File: src/rtl/newspaper_vendor.sv
// newspaper_vendor: 25-cent paper vending FSM with release and change pulses
module newspaper_vendor (
  output logic R,
  output logic N1,
  output logic D1,
  output logic D2,
  input  logic Q,
  input  logic D,
  input  logic N,
  input  logic clk,
  input  logic reset
);
  typedef enum logic [2:0] {S0, S5, S10, S15, S20} state_t;
  state_t state, state_nxt;
  logic one, rel;
  logic [5:0] val, sum, chg;
  always_comb begin
    one = {Q, D, N} inside {3'b001, 3'b010, 3'b100};
    val = Q ? 6'd25 : D ? 6'd10 : 6'd5;
    sum = 6'(state) * 6'd5 + val;
    state_nxt = state;
    rel = 1'b0;
    chg = 6'd0;
    if (one) begin
      rel = sum >= 6'd25;
      chg = rel ? sum - 6'd25 : 6'd0;
      state_nxt = rel ? S0 : state_t'(3'(sum / 6'd5));
    end
  end
  always_ff @(posedge clk) begin
    if (reset) begin
      state <= S0;
      {R, N1, D1, D2} <= 4'b0000;
    end else begin
      state <= state_nxt;
      R <= rel;
      N1 <= chg == 6'd5 || chg == 6'd15;
      D1 <= chg == 6'd10 || chg == 6'd15;
      D2 <= chg == 6'd20;
    end
  end
endmodule

File: config.mk
export PLATFORM = ihp-sg13g2
export DESIGN_NAME = newspaper_vendor
export DESIGN_NICKNAME = d
export VERILOG_FILES = /design/src/rtl/newspaper_vendor.sv
export SDC_FILE = /design/constraint.sdc
export NUM_CORES = 1
export LEC_CHECK = 0
export BUFFER_PORTS_ARGS = -buffer_cell sg13g2_buf_4
export CORE_AREA = 20 20 83 86
export CTS_CLUSTER_SIZE = 6
export DETAILED_ROUTE_END_ITERATION = 16
export DIE_AREA = 0 0 103 106
export SYNTH_ARGS = -nofsm -noshare
export SYNTH_HDL_FRONTEND = slang
export SYNTH_SLANG_ARGS = --single-unit
File: constraint.sdc
create_clock -name clk -period 1.91 [get_ports clk]
set_input_delay 0.382 -clock clk [delete_from_list [all_inputs] [get_ports clk]]
set_output_delay 0.382 -clock clk [all_outputs]
set_load 0.05 [all_outputs]
== Word level (Yosys, flattened, before mapping) ==
Index checks and enable logic that the tools add are counted.

* Input port bits: 5
* Flip-flop bits (word level): 7
* Logic and storage cells: 27

* Bitwise gates (word level): 1
* $add $sub $neg: 2
* Divide/modulo/power cells: 1
* Muxes and demuxes: 5
* Reductions and logical operators: 4
* Magnitude comparators: 1
* Equality and inequality tests: 7
* Multiply operators: 1

{| class="wikitable"
|+ Operators by type and width
! kind !! number
|-
| $eq 6x4->1 const B || 2
|-
| $mux 6 || 2
|-
| $add 6x5->6 || 1
|-
| $div 6x3->6 const B || 1
|-
| $eq 6x3->1 const B || 1
|-
| $eq 6x5->1 const B || 1
|-
| $ge 6x5->1 const B || 1
|-
| $mul 3x3->6 const B || 1
|-
| $sub 6x5->6 const B || 1
|-
| $mux 5 || 1
|-
| $mux 4 || 1
|-
| $eq 3x1->1 const B || 1
|-
| $eq 3x2->1 const B || 1
|-
| $eq 3x3->1 const B || 1
|-
| $mux 3 || 1
|-
| $reduce_bool 3->1 || 1
|-
| $logic_or 1x1->1 || 2
|-
| $reduce_or 2->1 || 1
|-
| $not 1->1 || 1
|}

== Longest topological paths before layout ==
Gate-level depths: netlist of run 1.

* Word-level depth: 8
* Depth in mapped cells: 5

== Worst setup path after synthesis of run 1 ==
No wires, ideal clock.

* Kind: input-to-reg
* Start point: input D
* End point: register D2
* Setup slack: 0.958 ns
* Required time: 1.784 ns
* Stages: 5
* Arrival time: 0.826 ns
* Library setup time: 0.126 ns
* Buffers on the path: 1
* Cell sequence: buf_8 o21ai_1 nand3_1 or2_2 nor3_2

* Cells in the longest elaborated chain, start to end: 7
* Elaborated cells between the ends (all ways): 12
* Those cells by class: add/sub (2); order compare (1); eq/ne (4); mux (4); reduce/logical (1)

{| class="wikitable"
|+ RTL lines
! what !! line !! source
|-
| start: declaration || 8 || <nowiki>input logic D,</nowiki>
|-
| $mux 4 || 19 || <nowiki>val = Q ? 6'd25 : D ? 6'd10 : 6'd5;</nowiki>
|-
| $mux 5 || 19 ||
|-
| $add 6x5->6 || 20 || <nowiki>sum = 6'(state) * 6'd5 + val;</nowiki>
|-
| $sub 6x5->6 / $ge 6x5->1 (equally long branches) || 26, 25 ||
|-
| $mux 6 || 26 || <nowiki>chg = rel ? sum - 6'd25 : 6'd0;</nowiki>
|-
| $mux 6 (*) || 24 || <nowiki>if (one) begin</nowiki>
|-
| $eq 6x5->1 (*) || 39 || <nowiki>D2 <= chg == 6'd20;</nowiki>
|-
| end signal: assignment || 33 || <nowiki>{R, N1, D1, D2} <= 4'b0000;</nowiki>
|-
| end signal: assignment || 39 ||
|-
| end: declaration || 6 || <nowiki>output logic D2,</nowiki>
|}

Mark *: on every way between the ends. The rest lies on a longest branch, timed or not.
A chain may end at the register's enable or synchronous reset.

== Worst setup path in the final report of run 1 ==
* Start point: input N
* End point: register R

* Cells in the longest elaborated chain, start to end: 4
* Elaborated cells between the ends (all ways): 6
* Those cells by class: eq/ne (3); bitwise (1); reduce/logical (2)

{| class="wikitable"
|+ RTL lines
! what !! line !! source
|-
| start: declaration || 9 || <nowiki>input logic N,</nowiki>
|-
| $eq 3x1->1 (tied with other cells) || 18 || <nowiki>one = {Q, D, N} inside {3'b001, 3'b010, 3'b100};</nowiki>
|-
| $reduce_bool 3->1 (*) || 18 ||
|-
| $not 1->1 (no source line) (*) || -- ||
|-
| $reduce_or 2->1 (no source line) (*) || -- ||
|-
| end signal: assignment || 36 || <nowiki>R <= rel;</nowiki>
|-
| end: declaration || 3 || <nowiki>output logic R,</nowiki>
|}

Marked as above.

==> impl_metrics.toml, run 1 <==
[status]
status = "finished, final reports clean"

[clock_tree]
cts_setup_buffers = 0
cts_tree = "built"
cts.htree.levels = 1
clockBufferDepth = 2
cts.sinks = 7
clk_pin_slew_worst_paths_ns = 0.04
clk_latency_ns = 0.15
cts_resized = 0
clockRootBuffer = "buf_2"
ctsHoldBuffers = 0
cts_buffers = 3

[synth]
ys_ff_latch = 7
synth_area_leaders = "dfrbpq_1, buf_8, nor2_1"
synth_cells = 59
netlist_area_um2 = 862
netlist.area_leader.share_pct = 39.8
syn_avg_cell_area_um2 = 14.6
ys_types = 20
synth_top_area_cell = "dfrbpq_1"
ys_seq_area_share_pct = 39.8
ys_warn_count = 1

[placement]
portBuffers = 8
hpwlAfterDp_mm = 1.04
place_congestion = 0.517
placed_area_um2 = 980

[timing]
min_period_over_period_pct = 55.1
fmax_ghz = 0.949
tightest_slew_ns = 0.154
finalCriticalPeriod_ns = 1.05
rsz0062_at_grt = "false"
hold_violations = 0
skew_ns = 0.000658
drv_slew = 0
finalSetupViolCount = 0
drv_fanout = 0
tns_ns = 0
slew_headroom_pct = 93.8

[routing]
final_antenna_net_count = 0
vias = 426
wirelength_mm = 1.32
drc = 0
drt_first_pass_iters = 4
drt_iter0_drc = 24
drt-wirelength-per-cell_um = 16.9
viasPerCell = 5.46

[cells_and_area]
nNetsFinal = 84
drive_above_1_share_pct = 19.2
layout_common_cells = "nor2_1, buf_4, dfrbpq_1, tiehi, o21ai_1"
stdcell_area_um2 = 1010
diodes = 0
area_growth_pct = 17.5

[worst_setup_path]
cp_data_arrival_time_ns = 1.07
max_stage_delay_ns = 0.18
rrSetupSlack_ns = 0.96
ff2ff_path_depth = 5
timing.rr.start = "state[0]$_SDFFE_PP0P_"
startpoint_type = "input pin"
crit_slowest_cell = "or2_2"
worstSetupPathType = "in -> reg"
end_kind = "flip-flop"
crit_required_ns = 1.93
path_cells = "buf_4 > buf_1 > o21ai_1 > nand3_1 > or2_2 > a21oi_1"
r2r_end = "state[1]$_SDFFE_PP0P_"
cp_max_fo = 8

[global_route]
grt_pass1_wl_mm = 2.23
antenna_found_initial = 0
overflow = 0
grt_usage_pct = 1.90
grt_start_max_net_pins = 9
grt_pass1_vias = 433

[hold_path]
holdCritPathClass = "reg -> reg"
hold_path_end = "N1$_SDFF_PP0_"
hp-start = "state[0]$_SDFFE_PP0P_"
hold_depth = 2

[run]
drv_cap = 0

[floorplan]
core_um2 = 3770
rows = 16
die_x_um = 103
nWellTaps = 0
die_area_um2 = 10900
start_util_pct = 22.8
pin_count = 9
die-height_um = 106

[power]
total_power_mw = 0.306
vdd_drop_max_mv = 1.02
p_per_area_nw_per_um2 = 302
leakagePower_nw = 173
-- layer usage --
layer	track usage, %	wire length (um)
Metal5	0	0
Metal4	0	5
Metal3	3.32	702
Metal2	4.41	612
-- cells by family (layout without fill, tap and decap cells) --
family | Yosys count | after routing | synth area share [%]
buffers and inverters | 6 | 19 | 10.1
AO/OA/AOI/OAI | 15 | 15 | 17.7
flip-flops | 7 | 7 | 39.8
other | 1 | 7 | 0.842
AND/OR/NAND/NOR | 30 | 30 | 31.6
-- metrics by stage --
step	hold WS (ns)	worst slack (ns)	util, %	cells
after floorplan	0.346	0.958	-	65
after global placement	0.342	0.744	26.0	74
final	0.361	0.857	26.8	78
after global routing	0.356	0.758	26.8	78
after CTS	0.359	0.866	26.8	78
after detailed placement	0.344	0.711	26.0	74
-- critical path: cells and delay by family --
kind / cells / cell delay [ns]
simple gates: 2 / 0.30
buf+inv: 2 / 0.18
compound gates: 2 / 0.21
-- how the worst max path moves through the flow --
stage | from | end | slack [ns] | depth (start not counted)
final | N | R$_SDFF_PP0_ | 0.86 | 6
after floorplan | D | D2$_SDFF_PP0_ | 0.96 | 5
after global routing | N | D1$_SDFF_PP0_ | 0.76 | 6
after CTS | N | R$_SDFF_PP0_ | 0.87 | 6
after global placement | N | D2$_SDFF_PP0_ | 0.74 | 6
after detailed placement | N | R$_SDFF_PP0_ | 0.71 | 6
-- Yosys cell counts (all sizes together) --
cell type	number
a221oi	2
nor2b	2
nand2b	3
dfrbpq	7
nand3	2
tiehi	1
or2	2
nor4	1
nor2	8
nor3	3
inv	3
nand2	4
or3	1
o21ai	6
a22oi	3
nand3b	1
a21oi	4
and2	3
buf	3
-- registers in the layout (all words and copies together) (netlist names) --
register  flops
state         3
D1            1
D2            1
N1            1
R             1
-- final cells by class --
cell class | instances | area, um2
flip-flops and latches | 7 | 343
clock inverters | 1 | 5.44
clock buffers | 3 | 27.2
inverters | 3 | 16.3
multi-input cells | 45 | 425
fillers | 272 | 2760
repair buffers | 12 | 145
tie cells | 7 | 50.8
-- power breakdown --
group          internal (mW)  switching [mW]
registers              0.203         0.00235
clock network         0.0325          0.0313
logic                 0.0160          0.0207
total                  0.251          0.0543
(Power assumes the default switching activity.)
==> run 2, diff against run 1 <==
==> constraint.sdc (replaced) <==
create_clock -name clk -period 0.9 [get_ports clk]
set_input_delay 0.18 -clock clk [delete_from_list [all_inputs] [get_ports clk]]
set_output_delay 0.18 -clock clk [all_outputs]
set_load 0.05 [all_outputs]
==> impl_metrics.toml, run 2 (synthesized netlist as in run 1, its figures left out) <==
[floorplan]
core_um2 = 3770
start_util_pct = 22.8
die-height_um = 106
die_area_um2 = 10900
rows = 16
pin_count = 9
die_x_um = 103
nWellTaps = 0

[routing]
drt-metal2-wl_um = 789
wirelength_mm = 1.51
drc = 0
wl_metal4_um = 0
vias = 426
wl_metal3_um = 718
drt_first_pass_iters = 2
viasPerCell = 5.39
drt_iter0_drc = 40
final_antenna_net_count = 0
drt-wirelength-per-cell_um = 19.1

[status]
status = "finished, final reports clean"

[timing]
tightest_slew_ns = 0.132
finalSetupViolCount = 0
drv_slew = 0
finalCriticalPeriod_ns = 0.805
holdWs_ns = 0.164
hold_violations = 0
tns_ns = 0
drv_fanout = 0
rsz0062_at_grt = "false"
slew_headroom_pct = 94.7
skew_ns = 0.00710
setup_ws_ns = 0.0953
fmax_ghz = 1.24
min_period_over_period_pct = 89.4

[global_route]
grt_pass1_wl_mm = 2.40
antenna_found_initial = 0
grt_usage_pct = 1.99
overflow = 0
grt_start_max_net_pins = 9
grt_pass1_vias = 446

[clock_tree]
cts_resized = 0
ctsHoldBuffers = 0
cts_buffers = 3
cts_setup_buffers = 0
cts.sinks = 7
clockRootBuffer = "buf_2"
clk_pin_slew_worst_paths_ns = 0.05
cts_tree = "built"
clockBufferDepth = 2
cts.htree.levels = 1
clk_latency_ns = 0.15

[cells_and_area]
layout_common_cells = "nor2_1, buf_4, tiehi"
fin_util_pct = 27.2
largest_register = "state"
diodes = 0
largest_reg_flops = 3
drive_above_1_share_pct = 22.8
area_growth_pct = 18.9
nNetsFinal = 85

[placement]
hpwlAfterDp_mm = 1.15
dpl_worst_slack_ns = 0.0289
place_congestion = 0.519
portBuffers = 8

[worst_setup_path]
crit_required_ns = 0.91
worstSetupPathType = "reg -> reg"
cp_max_fo = 8
end_kind = "flip-flop"
cp_data_arrival_time_ns = 0.82
startpoint_type = "flip-flop"

[power]
leakagePower_nw = 173
p_per_area_nw_per_um2 = 641
vdd_drop_max_mv = 1.53
total_power_mw = 0.657

[run]
drv_cap = 0

[hold_path]
holdCritPathClass = "in -> reg"
run 2: layout make-up:
class | count | area (um2)
Fill cell | 277 | 2750
Multi-Input combinational cell | 45 | 425
Sequential cell | 7 | 347
Timing Repair Buffer | 13 | 154
Tie cell | 7 | 50.8
Clock buffer | 3 | 27.2
Inverter | 3 | 16.3
Clock inverter | 1 | 5.44
run 2: path summary, 6_finish.rpt:
check | from | endpoint | slack (ns) | cells after the start
setup / recovery | state[2]$_SDFFE_PP0P_ | state[1]$_SDFFE_PP0P_ | 0.1 | 4
hold / removal | reset | state[0]$_SDFFE_PP0P_ | 0.16 | 2
hold reg to reg | state[1]$_SDFFE_PP0P_ | state[1]$_SDFFE_PP0P_ | 0.37 | 2
setup reg to reg | state[2]$_SDFFE_PP0P_ | state[1]$_SDFFE_PP0P_ | 0.1 | 4
run 2: power breakdown:
group / switching, mW / total [mW] / internal (mW)
Sequential: 0.00621 / 0.437 / 0.430
Clock: 0.0719 / 0.141 / 0.0691
Combinational: 0.0440 / 0.0792 / 0.0352
run 2: metrics by stage:
step	cells	instance area (um2)
global route	79	1030
detailed placement	75	987
floorplan	65	905
CTS	79	1020
finish	79	1030
global placement	75	987
run 2: worst max-delay path: stages (launching register included):
cell and delay, ns:
dfrbpq_2 0.23, o21ai_1 0.10, a22oi_1 0.08, or2_2 0.14, a221oi_1 0.12
run 2: routing by layer:
layer	global-route usage, %	vias to the layer above	share of wire (%)
Metal1	-	240	-
Metal2	4.41	186	52
Metal3	3.65	0	48
Metal4	0	0	0
Metal5	0	-	0
